This design was run with a modified .lib file in place of the original IHP SG13G2 PDK's. Gate delays, capacitances and power were changed (see the excerpt below), so these are not the results of the original IHP SG13G2. The PDK's .lef, .gds and wire RC files are unchanged.

## config.mk

```make
export PLATFORM = ihp-sg13g2
export DESIGN_NAME = aes_core_arbiter
export DESIGN_NICKNAME = d
export VERILOG_FILES = /design/src/rtl/aes_core_arbiter.sv
export SDC_FILE = /design/constraint.sdc
export NUM_CORES = 1
export LEC_CHECK = 0
export BUFFER_PORTS_ARGS = -buffer_cell sg13g2_buf_2
export CAP_MARGIN = 15
export CORE_MARGIN = 22
export CORE_UTILIZATION = 53
export CTS_BUF_LIST = sg13g2_buf_4 sg13g2_buf_8
export DETAILED_ROUTE_END_ITERATION = 6
export HOLD_SLACK_MARGIN = 0.03
export LIB_FILES = /design/modified/sg13g2_stdcell_typ_1p20V_25C.lib
export PLACE_DENSITY = 0.9
export REMOVE_ABC_BUFFERS = 1
export SLEW_MARGIN = 5
export SYNTH_ARGS = -nofsm -noshare
export SYNTH_HDL_FRONTEND = slang
export SYNTH_SLANG_ARGS = --single-unit
```

## constraint.sdc

```tcl
create_clock -name clk -period 9.4 [get_ports clk]
set_clock_uncertainty 0.15 [all_clocks]
set_input_delay 0.94 -clock clk [delete_from_list [all_inputs] [get_ports clk]]
set_output_delay 0.94 -clock clk [all_outputs]
set_load 0.02 [all_outputs]
```

## src/rtl/aes_core_arbiter.sv

```systemverilog
// Two-requester round-robin front end for a single shared AES core.
// Grants one block at a time, waits for core_done or a timeout, then returns one result pulse.
module aes_core_arbiter #(
  parameter int TIMEOUT_CYCLES = 1024
) (
  input  logic         clk,
  input  logic         reset,
  input  logic [1:0]   req,
  input  logic [127:0] req_data0,
  input  logic [127:0] req_data1,
  output logic [1:0]   ack,
  output logic         core_start,
  output logic [127:0] core_data_in,
  input  logic [127:0] core_data_out,
  input  logic         core_done,
  output logic         rsp_valid,
  output logic         rsp_id,
  output logic [127:0] rsp_data,
  output logic         rsp_err,
  output logic         busy
);

  typedef enum logic [1:0] {IDLE, BUSY, RESP} state_t;

  localparam logic [15:0] TMO_LAST = 16'(TIMEOUT_CYCLES - 1);

  state_t      state;
  logic [15:0] tmo_cnt;
  logic        last;
  logic        grant;

  // On a tie the requester not served last wins; otherwise the lone requester.
  always_comb begin
    grant = req[1];
    if (req == 2'b11) grant = ~last;
  end

  assign busy = (state != IDLE);

  always_ff @(posedge clk or posedge reset) begin
    if (reset) begin
      state        <= IDLE;
      tmo_cnt      <= '0;
      last         <= 1'b1;
      ack          <= '0;
      core_start   <= 1'b0;
      core_data_in <= '0;
      rsp_valid    <= 1'b0;
      rsp_id       <= 1'b0;
      rsp_data     <= '0;
      rsp_err      <= 1'b0;
    end else begin
      ack       <= '0;
      rsp_valid <= 1'b0;
      case (state)
        IDLE: begin
          if (req != 2'b00) begin
            core_data_in <= grant ? req_data1 : req_data0;
            rsp_id       <= grant;
            ack          <= grant ? 2'b10 : 2'b01;
            core_start   <= 1'b1;
            tmo_cnt      <= '0;
            state        <= BUSY;
          end
        end
        BUSY: begin
          // core_done takes priority over a timeout landing on the same edge
          if (core_done) begin
            rsp_data   <= core_data_out;
            rsp_err    <= 1'b0;
            rsp_valid  <= 1'b1;
            core_start <= 1'b0;
            state      <= RESP;
          end else if (tmo_cnt == TMO_LAST) begin
            rsp_data   <= '0;
            rsp_err    <= 1'b1;
            rsp_valid  <= 1'b1;
            core_start <= 1'b0;
            state      <= RESP;
          end else begin
            tmo_cnt <= tmo_cnt + 16'd1;
          end
        end
        RESP: begin
          last  <= rsp_id;
          state <= IDLE;
        end
        default: state <= IDLE;
      endcase
    end
  end

endmodule
```

## ihp-sg13g2_excerpts/config.mk

```make
# Excerpt of ihp-sg13g2/config.mk
# The design's config.mk overrides what is set with ?=.
export DONT_USE_CELLS += \
sg13g2_lgcp_1 \
sg13g2_sighold \
sg13g2_slgcp_1 \
sg13g2_dfrbp_2
export MIN_ROUTING_LAYER    ?= Metal2
export MAX_ROUTING_LAYER    ?= Metal5
```

## ihp-sg13g2_excerpts/tech.lef

```lef
# Excerpt of ihp-sg13g2/lef/sg13g2_tech.lef
LAYER Metal2
  TYPE ROUTING ;
  DIRECTION VERTICAL ;
  PITCH 0.48 ;
  WIDTH 0.20 ;
END Metal2
LAYER Metal3
  TYPE ROUTING ;
  DIRECTION HORIZONTAL ;
  PITCH 0.42 ;
  WIDTH 0.20 ;
END Metal3
LAYER Metal4
  TYPE ROUTING ;
  DIRECTION VERTICAL ;
  PITCH 0.48 ;
  WIDTH 0.20 ;
END Metal4
LAYER Metal5
  TYPE ROUTING ;
  DIRECTION HORIZONTAL ;
  PITCH 0.42 ;
  WIDTH 0.20 ;
END Metal5
# Excerpt of ihp-sg13g2/lef/sg13g2_stdcell.lef
SITE CoreSite
  CLASS CORE ;
  SIZE 0.48 BY 3.78 ;
END CoreSite
```

## ihp-sg13g2_excerpts/setRC.tcl

```tcl
# Excerpt of ihp-sg13g2/setRC.tcl
# kohm/um and pF/um, for estimates until the routed wires are extracted.
set_layer_rc -layer Metal2 -resistance 2.53519E-03 -capacitance 1.69121E-04
set_layer_rc -layer Metal3 -resistance 1.54329E-03 -capacitance 1.82832E-04
set_layer_rc -layer Metal4 -resistance 6.31424E-04 -capacitance 1.66454E-04
set_layer_rc -layer Metal5 -resistance 6.84051E-04 -capacitance 8.57431E-05
set_wire_rc -signal -resistance 2.07259E-03 -capacitance 1.73072E-04
set_wire_rc -clock -resistance 2.48603E-03 -capacitance 1.44812E-04
```

## ihp-sg13g2_excerpts/modified/cells.lib

```liberty
/* modified .lib (not the original values) */
/* Excerpt of the modified library that the flow read. Cells: for some kinds of gate, the type with
   the most instances after synthesis of run 1. Some cells of the worst setup path after layout of
   run 1 are included. Delay tables are given for some arcs of that path, cut to the rows and
   columns near its slews and loads. Of an arc's conditions, only those that set its delay on the
   path are kept. The other tables are samples, cut to their first index points. Everything else is
   left out. */
/* /design/modified/sg13g2_stdcell_typ_1p20V_25C.lib (modified) */
library (sg13g2_stdcell_typ_1p20V_25C) {
  delay_model : table_lookup;
  capacitive_load_unit (1,pf);
  leakage_power_unit : "1pW";
  time_unit : "1ns";
  voltage_unit : "1V";
  input_threshold_pct_fall : 50;
  input_threshold_pct_rise : 50;
  nom_voltage : 1.2;
  output_threshold_pct_fall : 50;
  output_threshold_pct_rise : 50;
  slew_lower_threshold_pct_fall : 20;
  slew_lower_threshold_pct_rise : 20;
  slew_upper_threshold_pct_fall : 80;
  slew_upper_threshold_pct_rise : 80;
  power_lut_template (POWER_7x7ds1) {
    variable_1 : input_transition_time;
    variable_2 : total_output_net_capacitance;
  }
  lu_table_template (TIMING_DELAY_7x7ds1) {
    variable_1 : input_net_transition;
    variable_2 : total_output_net_capacitance;
  }
  power_lut_template (passive_POWER_7x1ds1) {
    variable_1 : input_transition_time;
  }
  cell (sg13g2_a22oi_1) {
    area : 10.8486;
    cell_leakage_power : 199.966;
    pin (Y) {
      direction : "output";
      function : "!((A1*A2)+(B1*B2))";
      timing () {
        related_pin : "A2";
        timing_sense : negative_unate;
        timing_type : combinational;
        when : "(A1 * B1)";
        cell_fall (TIMING_DELAY_7x7ds1) {
          index_1 ("0.0966, 0.174, 0.3294");
          index_2 ("0.001, 0.0234, 0.039");
          values ( \
            "0.103714, 0.238503, 0.323783", \
            "0.130824, 0.281614, 0.370013", \
            "0.169563, 0.352907, 0.451404" \
          );
        }
      }
      internal_power () {
        related_pin : "B2";
        rise_power (POWER_7x7ds1) {
          index_1 ("0.0186, 0.0966");
          index_2 ("0.001, 0.0234");
          values ( \
            "0.00391559, 0.00428533", \
            "0.00351489, 0.00394318" \
          );
        }
      }
    }
    pin (A1) {
      direction : "input";
      capacitance : 0.00322775;
    }
    pin (A2) {
      direction : "input";
      capacitance : 0.00321952;
    }
    pin (B1) {
      direction : "input";
      capacitance : 0.00315938;
    }
    pin (B2) {
      direction : "input";
      capacitance : 0.00313601;
    }
  }
  cell (sg13g2_and2_1) {
    area : 9.072;
    cell_leakage_power : 172.013;
    pin (X) {
      direction : "output";
      function : "(A*B)";
    }
    pin (A) {
      direction : "input";
      capacitance : 0.00272054;
    }
    pin (B) {
      direction : "input";
      capacitance : 0.00271365;
    }
  }
  cell (sg13g2_and3_1) {
    area : 12.7008;
    pin (X) {
      direction : "output";
      function : "(A*B*C)";
      timing () {
        related_pin : "C";
        timing_sense : positive_unate;
        timing_type : combinational;
        cell_rise (TIMING_DELAY_7x7ds1) {
          index_1 ("0.0186, 0.0966");
          index_2 ("0.039, 0.0648");
          values ( \
            "0.249122, 0.329419", \
            "0.282261, 0.362648" \
          );
        }
      }
    }
    pin (A) {
      direction : "input";
      capacitance : 0.00271322;
    }
    pin (B) {
      direction : "input";
      capacitance : 0.00269042;
    }
    pin (C) {
      direction : "input";
      capacitance : 0.00269905;
    }
  }
  cell (sg13g2_buf_1) {
    area : 7.2576;
    pin (X) {
      direction : "output";
      function : "A";
      timing () {
        related_pin : "A";
        timing_sense : positive_unate;
        timing_type : combinational;
        cell_rise (TIMING_DELAY_7x7ds1) {
          index_1 ("0.0186, 0.0966, 0.174, 0.3294");
          index_2 ("0.0234, 0.039, 0.0648");
          values ( \
            "0.100324, 0.138235, 0.200813", \
            "0.129828, 0.167801, 0.23028", \
            "0.148578, 0.186478, 0.249063", \
            "0.176352, 0.214182, 0.276483" \
          );
        }
      }
    }
    pin (A) {
      direction : "input";
      capacitance : 0.0028066;
    }
  }
  cell (sg13g2_buf_2) {
    area : 9.072;
    cell_leakage_power : 248.717;
    pin (X) {
      direction : "output";
      function : "A";
      timing () {
        related_pin : "A";
        timing_sense : positive_unate;
        timing_type : combinational;
        cell_fall (TIMING_DELAY_7x7ds1) {
          index_1 ("0.0186, 0.0966");
          index_2 ("0.001, 0.0468");
          values ( \
            "0.0531115, 0.106634", \
            "0.084676, 0.13933" \
          );
        }
      }
    }
    pin (A) {
      direction : "input";
      capacitance : 0.00324788;
    }
  }
  cell (sg13g2_dfrbpq_1) {
    area : 48.9888;
    cell_leakage_power : 924.034;
    pin (Q) {
      direction : "output";
      function : "IQ";
      timing () {
        related_pin : "CLK";
        timing_sense : non_unate;
        timing_type : rising_edge;
        cell_rise (TIMING_DELAY_7x7ds1) {
          index_1 ("0.0186, 0.0966");
          index_2 ("0.001, 0.0234, 0.039");
          values ( \
            "0.129739, 0.183891, 0.219844", \
            "0.160923, 0.215553, 0.251601" \
          );
        }
      }
    }
    pin (CLK) {
      direction : "input";
      capacitance : 0.00318513;
      internal_power () {
        rise_power (passive_POWER_7x1ds1) {
          index_1 ("0.0186, 0.0966, 0.174");
          values ( \
            "0.020547, 0.0198285, 0.0198776" \
          );
        }
      }
    }
    pin (D) {
      direction : "input";
      capacitance : 0.00163256;
    }
    pin (RESET_B) {
      direction : "input";
      capacitance : 0.00584966;
    }
    ff (IQ,IQN) {
      clear : "RESET_B'";
      clocked_on : "CLK";
      next_state : "D";
    }
  }
  cell (sg13g2_inv_1) {
    area : 5.4432;
    cell_leakage_power : 135.457;
    pin (Y) {
      direction : "output";
      function : "!(A)";
      timing () {
        related_pin : "A";
        timing_sense : negative_unate;
        timing_type : combinational;
        cell_rise (TIMING_DELAY_7x7ds1) {
          index_1 ("0.0186, 0.0966, 0.174");
          index_2 ("0.001, 0.0234");
          values ( \
            "0.0172743, 0.0713134", \
            "0.0334601, 0.106998", \
            "0.0415458, 0.135265" \
          );
        }
      }
    }
    pin (A) {
      direction : "input";
      capacitance : 0.00367034;
    }
  }
  cell (sg13g2_mux2_1) {
    area : 18.144;
    cell_leakage_power : 472.971;
    pin (X) {
      direction : "output";
      function : "(!S*A0)+(S*A1)";
      timing () {
        related_pin : "A0";
        timing_sense : positive_unate;
        timing_type : combinational;
        cell_rise (TIMING_DELAY_7x7ds1) {
          index_1 ("0.0186, 0.0966, 0.174");
          index_2 ("0.001, 0.0234");
          values ( \
            "0.0917597, 0.173782", \
            "0.133007, 0.215416", \
            "0.161076, 0.244522" \
          );
        }
      }
    }
    pin (A0) {
      direction : "input";
      capacitance : 0.00297519;
    }
    pin (A1) {
      direction : "input";
      capacitance : 0.00308653;
    }
    pin (S) {
      direction : "input";
      capacitance : 0.00540383;
    }
  }
  cell (sg13g2_nand2_1) {
    area : 7.2576;
    cell_leakage_power : 170.616;
    pin (Y) {
      direction : "output";
      function : "!(A*B)";
    }
    pin (A) {
      direction : "input";
      capacitance : 0.00392486;
    }
    pin (B) {
      direction : "input";
      capacitance : 0.00405024;
    }
  }
  cell (sg13g2_nand2b_1) {
    area : 9.072;
    pin (Y) {
      direction : "output";
      function : "!(!A_N*B)";
      timing () {
        related_pin : "B";
        timing_sense : negative_unate;
        timing_type : combinational;
        cell_rise (TIMING_DELAY_7x7ds1) {
          index_1 ("0.0186, 0.0966, 0.174");
          index_2 ("0.001, 0.0234");
          values ( \
            "0.0298186, 0.103155", \
            "0.0596667, 0.152564", \
            "0.0754374, 0.192066" \
          );
        }
      }
    }
    pin (A_N) {
      direction : "input";
      capacitance : 0.00304936;
    }
    pin (B) {
      direction : "input";
      capacitance : 0.0041145;
    }
  }
  cell (sg13g2_nor2_1) {
    area : 7.2576;
    cell_leakage_power : 131.019;
    pin (Y) {
      direction : "output";
      function : "!(A+B)";
      timing () {
        related_pin : "A";
        timing_sense : negative_unate;
        timing_type : combinational;
        cell_rise (TIMING_DELAY_7x7ds1) {
          index_1 ("0.0186, 0.0966");
          index_2 ("0.001, 0.0234");
          values ( \
            "0.0457232, 0.18848", \
            "0.0715156, 0.222404" \
          );
        }
      }
    }
    pin (A) {
      direction : "input";
      capacitance : 0.00331434;
    }
    pin (B) {
      direction : "input";
      capacitance : 0.00318178;
    }
  }
  cell (sg13g2_o21ai_1) {
    area : 9.072;
    cell_leakage_power : 279.874;
    pin (Y) {
      direction : "output";
      function : "!((A1+A2)*B1)";
      timing () {
        related_pin : "B1";
        timing_sense : negative_unate;
        timing_type : combinational;
        when : "(!A1 * A2)";
        cell_rise (TIMING_DELAY_7x7ds1) {
          index_1 ("0.0966, 0.174");
          index_2 ("0.001, 0.0234, 0.039");
          values ( \
            "0.037494, 0.110442, 0.150511", \
            "0.0468842, 0.137588, 0.180938" \
          );
        }
      }
      internal_power () {
        related_pin : "B1";
        rise_power (POWER_7x7ds1) {
          index_1 ("0.0186, 0.0966, 0.174");
          index_2 ("0.001, 0.0234");
          values ( \
            "0.00329693, 0.00429672", \
            "0.00299836, 0.00383723", \
            "0.00328701, 0.00355562" \
          );
        }
      }
    }
    pin (A1) {
      direction : "input";
      capacitance : 0.00492246;
    }
    pin (A2) {
      direction : "input";
      capacitance : 0.00487728;
    }
    pin (B1) {
      direction : "input";
      capacitance : 0.00468606;
    }
  }
  cell (sg13g2_or3_1) {
    area : 12.7008;
    cell_leakage_power : 304.808;
    pin (X) {
      direction : "output";
      function : "(A+B+C)";
      timing () {
        related_pin : "A";
        timing_sense : positive_unate;
        timing_type : combinational;
        cell_rise (TIMING_DELAY_7x7ds1) {
          index_1 ("0.0186, 0.0966, 0.174");
          index_2 ("0.001, 0.0234");
          values ( \
            "0.060683, 0.124265", \
            "0.0991155, 0.163068", \
            "0.125245, 0.190224" \
          );
        }
      }
    }
    pin (A) {
      direction : "input";
      capacitance : 0.0035541;
    }
    pin (B) {
      direction : "input";
      capacitance : 0.00346285;
    }
    pin (C) {
      direction : "input";
      capacitance : 0.00329222;
    }
  }
}
```

(results with the modified .lib)
; The excerpt's cells in the synthesized netlist of run 1
[synth_cell_usage]
columns = lib_cell, n, total_area_um2
row1 = dfrbpq_1, 281, 13765.9
row2 = o21ai_1, 267, 2422.2
row3 = inv_1, 265, 1442.4
row4 = a22oi_1, 256, 2777.2
row5 = buf_2, 41, 372.0
row6 = buf_1, 15, 108.9
row7 = nor2_1, 13, 94.3
row8 = and2_1, 9, 81.6
row9 = mux2_1, 8, 145.2
row10 = nand2_1, 5, 36.3
row11 = and3_1, 4, 50.8
row12 = nand2b_1, 3, 27.2
row13 = or3_1, 2, 25.4
row14 = types not in the excerpt (22), 79, 1533.2
row15 = all cells, 1248, 22882.6

; Worst setup path after layout of run 1, arc by arc
; Extracted parasitics: loads include the wires, and delays are computed at the effective capacitance, not at the whole load.
[layout_launch]
path_type = input port to flip-flop
port_arrival_ns = 0.9400
[layout_path_arcs]
columns = lib_cell, pins, edge_in_out, wire_delay_in_ns, in_slew_ns, load_pF, cell_delay_ns
row1 = buf_2, A -> X, fall -> fall, 0.0001, 0.0002, 0.0146, 0.0614
row2 = nand2b_1, B -> Y, fall -> rise, 0.0002, 0.0294, 0.0038, 0.0434
row3 = and3_1, C -> X, rise -> rise, 0.0000, 0.0356, 0.0521, 0.2959
row4 = buf_1, A -> X, rise -> rise, 0.0020, 0.2460, 0.0362, 0.1924
row5 = buf_1, A -> X, rise -> rise, 0.0005, 0.1339, 0.0498, 0.2014
row6 = buf_1, A -> X, rise -> rise, 0.0029, 0.1807, 0.0256, 0.1552
row7 = buf_1, A -> X, rise -> rise, 0.0001, 0.0969, 0.0307, 0.1472
row8 = buf_1, A -> X, rise -> rise, 0.0008, 0.1141, 0.0346, 0.1611
row9 = buf_1, A -> X, rise -> rise, 0.0006, 0.1277, 0.0370, 0.1701
row10 = buf_1, A -> X, rise -> rise, 0.0004, 0.1361, 0.0416, 0.1830
row11 = a22oi_1, A2 -> Y, rise -> fall, 0.0008, 0.1521, 0.0093, 0.1773
row12 = o21ai_1, B1 -> Y, fall -> rise, 0.0002, 0.1177, 0.0046, 0.0524
[layout_capture]
t_arrival_ns = 2.7896
required_ns = 9.3880
slack_ns = 6.5983

(results with the modified .lib)
==> results.py, run 1 <==
metrics = {
    "clock_network": {
        "clock_path_buffers": 3,
        "ctsResizeCount": 0,
        "h-tree-depth": 3,
        "cts_made_buffers": 45,
        "clock_latency_ns": 0.25,
        "numClockSinks": 281,
        "cts_setup_buffers": 0,
        "clkSlewWorstSetupHoldPaths_ns": 0.03,
        "ctsHoldBuffers": 0,
        "clockRootBuffer": "buf_8",
        "cts_tree": "built",
    },
    "floorplanning": {
        "io_pins": 652,
        "dieWidth_um": 252,
        "rows": 54,
        "coreArea_um2": 42300,
        "start_util_pct": 54.1,
        "die_area_um2": 63400,
        "die_h_um": 252,
        "tap_cells": 0,
    },
    "synth": {
        "netlist_instances": 1248,
        "syn_area_um2": 22900,
        "yosys.area.top_type_share_pct": 60.2,
        "ys.warnings.count": 1,
        "synthTopCellsByArea": "dfrbpq_1 (60%), a22oi_1 (12%), o21ai_1 (11%), inv_1 (6.3%), buf_8 (2.5%)",
        "synth_top_flop_cell": "dfrbpq_1",
        "yosysUniqueCellTypes": 35,
        "avgSynthCellArea_um2": 18.3,
        "ys_ff_latch": 281,
        "yosysSeqAreaShare_pct": 60.2,
        "synth_top_area_cell": "dfrbpq_1",
    },
    "layout": {
        "fin_cells": 2028,
        "final_cell_mix": "buf_2 (651), dfrbpq_1 (281), o21ai_1 (267)",
        "final_core_util_pct": 70.1,
        "layout.nets": 2413,
        "area_growth_pct": 29.6,
        "final_common_cell": "buf_2",
        "drive_gt1_share_pct": 35.0,
        "antenna_cells": 0,
    },
    "global_routing": {
        "grt_max_degree": 9,
        "grt_pass1_wl_um": 98300,
        "grt_pass1_vias": 12595,
        "global_route.usage.total_pct": 13.8,
        "grt_overflow": 0,
        "antenna_found_initial": 0,
    },
    "sta": {
        "setup_viol": 0,
        "rsz0062_at_grt": "false",
        "tns_ns": 0,
        "fin_crit_sh_pct": 29.8,
        "slew_viol_final": 0,
        "hold_violations": 0,
        "finalCriticalPeriod_ns": 2.80,
        "relSlewSlack_pct": 85.2,
        "drv_fanout": 0,
        "fmax_mhz": 357,
        "fin_ws_ns": 6.60,
        "worst_pin_slew_ns": 0.371,
    },
    "routing": {
        "metal4_wirelength_um": 3600,
        "drtIter0Drc": 936,
        "metal2Wirelength_um": 31000,
        "drtAntennaViolNets": 0,
        "viasPerCell": 6.24,
        "drt-total-wl_um": 69500,
        "wl_per_cell_um": 34.3,
        "first_pass_iters": 4,
        "drc": 0,
        "wl_metal3_um": 34900,
        "routed-via-count": 12656,
    },
    "critical_path": {
        "worstPathRequired_ns": 9.39,
        "cp-end-kind": "flop",
        "arrival_ns": 2.79,
        "crit_path_start_kind": "primary input",
        "crit_fanout": 8,
        "worstSetupPathType": "in2reg",
    },
    "flow_run": {
        "drv_cap": 0,
    },
    "power": {
        "ir_worst_vdd_v": 0.00547,
        "power_density_nw_per_um2": 256,
        "leakage_nw": 2050,
    },
    "placement": {
        "io_buffer_count": 651,
        "dp_cells": 1977,
        "dp_hpwl_um": 58800,
        "gp_congestion": 0.678,
        "dpl_worst_slack_ns": 6.39,
    },
    "min_path": {
        "hold_class": "reg2reg",
    },
    "run_status": {
        "outcome": "completed",
    },
}
[synth_stat cells, types with 3 or more instances]
cell,count
nand4_1,4
and2_1,9
a21oi_1,7
o21ai_1,267
buf_16,10
nand2_1,5
nand3_1,3
nor2_1,13
and3_1,4
and4_1,4
buf_8,24
inv_1,265
buf_4,4
buf_1,15
nand2b_1,3
a22oi_1,256
mux2_1,8
buf_2,41
nor3_1,6
dfrbpq_1,281
[stage by stage]
| step | power (W) | hold slack (ns) | area, µm² |
|---|---|---|---|
| after floorplan | 0.00597 | 0.110 | 21300 |
| after global placement | 0.00665 | 0.0860 | 28500 |
| after detailed placement | 0.00673 | 0.0933 | 28500 |
| final | 0.00761 | 0.0963 | 29700 |
| after global routing | 0.00781 | 0.108 | 29700 |
| after CTS | 0.00758 | 0.0992 | 29700 |
[worst paths after layout]
path                            depth (start not counted)        startpoint                 to  slack (ns)
max in group asynchronous                               9             reset  core_data_in[100]        6.94
worst min-delay path                                    2  core_data_in[71]   core_data_in[71]         0.1
min in group asynchronous                               2             reset  core_data_in[111]        0.81
worst max register to register                         10        tmo_cnt[8]       rsp_data[94]        6.95
worst max-delay path                                   12            req[0]   core_data_in[86]        6.60
worst min register to register                          2  core_data_in[71]   core_data_in[71]         0.1
[where the power goes]
| part | internal (W) | switching [W] |
|---|---|---|
| clock network | 0.000533 | 0.000330 |
| registers | 0.00440 | 0.000267 |
| logic | 0.000910 | 0.00117 |
| total | 0.00584 | 0.00177 |
[registers in the layout, indices dropped and copies added (netlist names)]
signal and count:
core_data_in 128, rsp_data 128, tmo_cnt 16, ack 2
state 2, core_start 1, last 1, rsp_err 1
rsp_id 1, rsp_valid 1
[cell families (layout without fill, tap and decap cells)]
group / Yosys count / count (layout) / synth area share, %
AND/OR/NAND/NOR: 66 / 66 / 2.89
buffers and inverters: 360 / 1140 / 13.1
AO/OA/AOI/OAI: 533 / 533 / 23.2
multiplexers: 8 / 8 / 0.634
flip-flops: 281 / 281 / 60.2
[final cells by class]
type	instances	area (µm²)
inverters	266	1450
flip-flops and latches	281	13800
multi-input cells	607	6120
repair buffers	823	7150
clock buffers	49	1160
fillers	1786	12700
clock inverters	2	16.3
[layer usage]
metal / track usage, % / vias to the layer above / share of wire (%)
Metal2: 30.9 / 5981 / 45
Metal1: - / 6117 / -
Metal5: 0 / - / 0.063
Metal4: 1.10 / 6 / 5.2
Metal3: 24.1 / 552 / 50
[critical path: stages]
cell      delay (ns)
buf_2           0.06
nand2b_1        0.04
and3_1          0.30
buf_1           0.19
buf_1           0.20
buf_1           0.16
buf_1           0.15
buf_1           0.16
buf_1           0.17
buf_1           0.18
a22oi_1         0.18
o21ai_1         0.05
No activity file was read; power rests on OpenSTA's default activity.
==> run 2, diff against run 1 <==
ABC_AREA = 1   (was not set)
CORE_UTILIZATION = 48   (was 53)
PLACE_DENSITY = 0.83   (was 0.9)
clock period = 2.64 ns   (was 9.4 ns; I/O delays follow)
(results with the modified .lib)
==> run 2 against run 1 <==
  * Critical endpoint is now rsp_data[38]
  * Clock power rose to 3.7 times the previous value
  * Critical path type is now reg2reg
  * Worst hold slack got worse by 0.046 ns
  * Cell count rose by 13%
  * Synthesized cell count rose by 2.2%
  * Die area rose by 4.1%
  * Register-to-register slack got worse by 6.4 ns
  * Sequential share of layout area fell by 4.6 points
  * Largest power group unchanged
  * Wire length rose by 25%
  * Largest cell class unchanged
==> results.py, run 2 <==
metrics = {
    "run_status": {
        "outcome": "completed",
    },
    "sta": {
        "relSlewSlack_pct": 86.3,
        "worst_pin_slew_ns": 0.343,
        "holdWs_ns": 0.0507,
        "rsz0062_at_grt": "false",
        "hold_violations": 0,
        "slew_viol_final": 0,
        "fin_crit_sh_pct": 77.4,
        "drv_fanout": 0,
        "fmax_mhz": 489,
        "finalCriticalPeriod_ns": 2.04,
        "setup_viol": 0,
    },
    "critical_path": {
        "cp-end-kind": "flop",
        "crit_fanout": 8,
        "worstPathRequired_ns": 2.63,
        "arrival_ns": 2.04,
        "crit_path_start_kind": "flop",
        "worstSetupPathType": "reg2reg",
    },
    "routing": {
        "first_pass_iters": 5,
        "drt-total-wl_um": 87100,
        "wl_per_cell_um": 38.0,
        "routed-via-count": 14687,
        "drtAntennaViolNets": 0,
        "drc": 0,
        "drtIter0Drc": 1349,
        "viasPerCell": 6.41,
    },
    "floorplanning": {
        "coreArea_um2": 45000,
        "tap_cells": 0,
        "io_pins": 652,
        "dieWidth_um": 257,
        "rows": 56,
        "die_h_um": 257,
        "start_util_pct": 48.4,
        "die_area_um2": 66000,
    },
    "global_routing": {
        "grt_pass1_vias": 14190,
        "grt_busiest_layer": "Metal2",
        "metal3_usage_pct": 24.5,
        "grt_use_metal4_pct": 2.83,
        "antenna_found_initial": 0,
        "grt_overflow": 0,
        "gr-usage-metal2_pct": 40.1,
        "global_route.usage.total_pct": 16.4,
        "grt_max_degree": 9,
        "grt_pass1_wl_um": 120000,
    },
    "synth": {
        "avgSynthCellArea_um2": 17.1,
        "ys.warnings.count": 1,
        "synth_top_area_cell": "dfrbpq_1",
        "yosysMostFrequentCell": "o21ai_1",
        "ys_ff_latch": 281,
        "synthTopCellsByArea": "dfrbpq_1 (63%), o21ai_1 (13%), nand2_1 (6.1%), inv_1 (6.0%), a22oi_1 (4.5%)",
        "ys_top_cells_by_count": "o21ai_1 (307), dfrbpq_1 (281), inv_1 (240), nand2_1 (182), a22oi_1 (90)",
        "yosysSeqAreaShare_pct": 63.2,
        "netlist_instances": 1276,
        "yosys.area.top_type_share_pct": 63.2,
        "syn_area_um2": 21800,
        "yosysUniqueCellTypes": 22,
        "synth_top_flop_cell": "dfrbpq_1",
    },
    "layout": {
        "reg_top3": "core_data_in x128, rsp_data x128, tmo_cnt x16",
        "finalInstanceArea_um2": 32900,
        "final_core_util_pct": 73.1,
        "nFillCells": 1701,
        "area_growth_pct": 51.2,
        "antenna_cells": 0,
        "drive_gt1_share_pct": 31.6,
        "final_cell_mix": "buf_2 (659), o21ai_1 (307), dfrbpq_1 (281)",
        "layout.nets": 2676,
        "final_common_cell": "buf_2",
    },
    "clock_network": {
        "numClockSinks": 281,
        "cts_tree": "built",
        "clkSlewWorstSetupHoldPaths_ns": 0.03,
        "clock_latency_ns": 0.25,
        "cts_setup_buffers": 0,
        "clock_path_buffers": 3,
        "h-tree-depth": 3,
        "cts_made_buffers": 45,
        "clockRootBuffer": "buf_8",
    },
    "power": {
        "combPwrFrac_pct": 27.2,
        "switching_share_pct": 23.6,
        "p_sw_w": 0.00645,
        "power.internal_w": 0.0209,
        "power_frac_clock_pct": 11.7,
        "seqPwrFrac_pct": 61.1,
        "leakage_nw": 2100,
        "ir_worst_vdd_v": 0.0153,
        "power_density_nw_per_um2": 831,
    },
    "placement": {
        "place_area_um2": 28200,
        "gp_congestion": 0.654,
        "io_buffer_count": 651,
        "dp_hpwl_um": 56400,
    },
    "flow_run": {
        "drv_cap": 0,
    },
    "min_path": {
        "hold_class": "in2reg",
    },
}
run 2: changes by cell type in the layout (fill, tap and decap cells not counted), sizes merged, moves of 5 or more:
cell         previous run  this run
and2                    9         1
nor2                   14        64
o21ai                 267       307
a22oi                 256        90
dlygate4sd3             0       218
and4                    5         0
nand2                   7       183
mux2                    8         0
inv                   268       245
run 2: area by class of cell:
type	instances	area, µm²	share of cell area (%)
Multi-Input combinational cell	677	5910	18.0
Clock buffer	49	1160	3.51
Clock inverter	2	16.3	0.0496
Timing Repair Buffer	1039	10700	32.6
Inverter	243	1330	4.03
Sequential cell	281	13800	41.8
run 2: path summary, 6_finish.rpt:
path / to / start / slack (ns) / cells past startpoint
hold reg to reg: last / rsp_id / 0.10 / 1
min in group asynchronous: rsp_data[38] / reset / 0.23 / 2
max in group asynchronous: core_data_in[54] / reset / 1.33 / 6
setup reg to reg: rsp_data[38] / tmo_cnt[0] / 0.60 / 10
setup / recovery: rsp_data[38] / tmo_cnt[0] / 0.60 / 10
hold / removal: core_data_in[108] / req_data0[108] / 0.05 / 3
run 2: what timing repair did:
| item | 4_1_cts | 5_1_grt |
|---|---|---|
| hold endpoints to repair | 211 | 5 |
| hold buffers | 211 | 7 |
| resized for setup | 0 | 0 |
| endpoints found under the setup margin | 0 | 0 |
run 2: power by group through the flow:
stage	registers, W	clock network, W	logic (W)
5_1_grt	0.0168	0.00332	0.00782
6_report	0.0167	0.00320	0.00745
3_3_place_gp	0.0166	0	0.00656
4_1_cts	0.0165	0.00310	0.00699
2_1_floorplan	0.0177	0	0.00293
3_5_place_dp	0.0166	0	0.00672
run 2: worst max-delay path: stages (launching register included):
cell      delay (ns)
dfrbpq_1        0.19
nand3_1         0.15
nor3_2          0.13
nand2_2         0.12
o21ai_1         0.18
nand2_1         0.25
inv_2           0.15
buf_2           0.13
buf_1           0.17
buf_1           0.20
o21ai_1         0.11
run 2: per-layer routing:
layer / vias to the layer above / wire (µm)
Metal5: - / 443
Metal3: 1183 / 36500
Metal2: 7080 / 41000
Metal1: 6376 / -
Metal4: 48 / 9180
run 2: cell families (layout without fill, tap and decap cells):
| group | after synthesis | in the layout | synth area share, % |
|---|---|---|---|
| compound gates | 407 | 407 | 17.7 |
| flops | 281 | 281 | 63.2 |
| simple gates | 270 | 270 | 9.42 |
| buf+inv | 318 | 1333 | 9.60 |
run 2: per-stage QoR:
step           worst slack, ns  power, W   TNS, ns  cells
3_3_place_gp             0.806    0.0231         0   2022
6_report                 0.596    0.0273         0   2291
5_1_grt                  0.463    0.0279         0   2291
2_1_floorplan            -2.40    0.0206  -1166.12   1201
3_5_place_dp             0.711    0.0233         0   2022
4_1_cts                  0.686    0.0266         0   2284
==> run 3, diff against run 2 <==
ABC_AREA = 0   (was 1)
CORE_UTILIZATION = 44   (was 48)
PLACE_DENSITY = 0.79   (was 0.83)
clock period = 1.6 ns   (was 2.64 ns; I/O delays follow)
(results with the modified .lib)
==> run 3 against run 2 <==
  * Sequential cell count did not move
  * Combinational power rose by 95%
  * Register-to-register slack got worse by 0.56 ns
  * Critical path depth fell by 2
  * Wire length rose by 15%
  * Global-route usage rose by 0.75 points
  * Power rose by 74%
  * Worst hold slack improved by 0.010 ns
  * Sequential power rose by 66%
  * First-iteration DRC count rose by 34%
  * Non-clock buffer count rose by 228
==> results.py, run 3 (same netlist as run 1, synthesis figures left out) <==
metrics = {
    "sta": {
        "slew_viol_final": 0,
        "tns_ns": 0,
        "relSlewSlack_pct": 87.2,
        "fmax_mhz": 641,
        "rsz0062_at_grt": "false",
        "fin_crit_sh_pct": 97.5,
        "hold_violations": 0,
        "finalCriticalPeriod_ns": 1.56,
        "worst_pin_slew_ns": 0.321,
        "drv_fanout": 0,
        "setup_viol": 0,
    },
    "clock_network": {
        "numClockSinks": 281,
        "cts_tree": "built",
        "clkSlewWorstSetupHoldPaths_ns": 0.03,
        "cts_made_buffers": 45,
        "h-tree-depth": 3,
        "clock_latency_ns": 0.26,
        "clockRootBuffer": "buf_8",
        "clock_path_buffers": 3,
    },
    "power": {
        "switching_share_pct": 25.2,
        "p_sw_w": 0.0119,
        "combPwrFrac_pct": 30.5,
        "ir_worst_vdd_v": 0.0255,
        "power_frac_clock_pct": 11.1,
        "power_density_nw_per_um2": 1290,
        "power.internal_w": 0.0355,
        "seqPwrFrac_pct": 58.4,
        "leakage_nw": 2670,
    },
    "routing": {
        "drtIter0Drc": 1807,
        "first_pass_iters": 5,
        "viasPerCell": 6.78,
        "wl_per_cell_um": 40.6,
        "routed-via-count": 16755,
        "drc": 0,
        "drtAntennaViolNets": 0,
        "drt-total-wl_um": 100000,
    },
    "global_routing": {
        "grt_overflow": 0,
        "grt_pass1_wl_um": 140000,
        "grt_pass1_vias": 16185,
        "antenna_found_initial": 0,
        "grt_max_degree": 9,
        "global_route.usage.total_pct": 17.2,
    },
    "placement": {
        "io_buffer_count": 651,
        "dp_cells": 2036,
        "dp_hpwl_um": 59900,
        "gp_congestion": 0.667,
        "place_area_um2": 29300,
    },
    "layout": {
        "area_growth_pct": 60.3,
        "fin_cells": 2472,
        "reg_top3": "core_data_in x128, rsp_data x128, tmo_cnt x16",
        "final_common_cell": "buf_2",
        "final_cell_mix": "buf_2 (687), dlygate4sd3_1 (382), dfrbpq_1 (281)",
        "layout.nets": 2857,
        "antenna_cells": 0,
        "final_core_util_pct": 71.0,
        "drive_gt1_share_pct": 31.0,
        "finalInstanceArea_um2": 36700,
    },
    "critical_path": {
        "worstPathRequired_ns": 1.59,
        "crit_fanout": 8,
        "cp-end-kind": "flop",
        "worstSetupPathType": "reg2reg",
        "crit_path_start_kind": "flop",
        "arrival_ns": 1.55,
    },
    "floorplanning": {
        "die_area_um2": 74000,
        "coreArea_um2": 51700,
        "start_util_pct": 44.3,
        "io_pins": 652,
        "die_h_um": 272,
        "dieWidth_um": 272,
        "rows": 60,
        "tap_cells": 0,
    },
    "flow_run": {
        "drv_cap": 0,
    },
    "run_status": {
        "outcome": "completed",
    },
    "min_path": {
        "hold_class": "in2async",
    },
}
-- run 3: power groups by stage --
stage / clock network, W / logic [W] / registers (W)
3_3_place_gp: 0 / 0.0123 / 0.0274
5_1_grt: 0.00544 / 0.0151 / 0.0279
4_1_cts: 0.00509 / 0.0134 / 0.0274
6_report: 0.00526 / 0.0145 / 0.0277
2_1_floorplan: 0 / 0.00498 / 0.0290
3_5_place_dp: 0 / 0.0126 / 0.0275
-- run 3: cell type report --
class	count	area, µm²
inverter	266	1450
sequential	281	13800
fill	1805	15000
clock inverter	2	16.3
timing repair buffer	1267	14200
clock buffer	49	1160
multi-input combinational	607	6120
-- run 3: worst max-delay path, stage by stage (launching register included) --
cell      delay, ns
dfrbpq_1       0.18
nor2_2         0.11
and3_1         0.19
buf_8          0.10
buf_8          0.07
buf_1          0.15
buf_1          0.16
a22oi_1        0.25
o21ai_1        0.09
-- run 3: metrics by stage --
stage	total power (W)	worst slack, ns	hold slack [ns]
floorplan	0.0339	-5.59	0.110
global placement	0.0397	0.118	0.0897
detailed placement	0.0401	0.0291	0.0918
CTS	0.0459	0.0228	0.0300
global route	0.0484	0.00440	0.0424
finish	0.0474	0.0402	0.0611
-- run 3: what timing repair did --
action                                 in CTS  in global routing
endpoints found under the hold margin     257                  0
resized for setup                           0                  8
hold buffers                              382                  0
setup endpoints to repair                   0                 61
setup buffers                               0                  3
-- run 3: path summary, 6_finish.rpt --
| path | from | endpoint | slack [ns] | cells after the start |
|---|---|---|---|---|
| max reg2reg | state[1] | core_data_in[33] | 0.04 | 8 |
| min reg2reg | core_data_in[7] | core_data_in[7] | 0.10 | 2 |
| max | state[1] | core_data_in[33] | 0.04 | 8 |
| min | reset | rsp_data[39] | 0.06 | 3 |
| max in group asynchronous | reset | core_data_in[92] | 0.67 | 5 |
| min in group clk | req_data0[84] | core_data_in[84] | 0.09 | 3 |
-- run 3: per-layer routing --
layer   track usage [%]  up-vias  wire length (µm)
Metal5            0.608        -              1350
Metal2             39.0     7962             40500
Metal3             26.5     1672             44600
Metal1                -     7011                 -
Metal4             4.26      110             13900
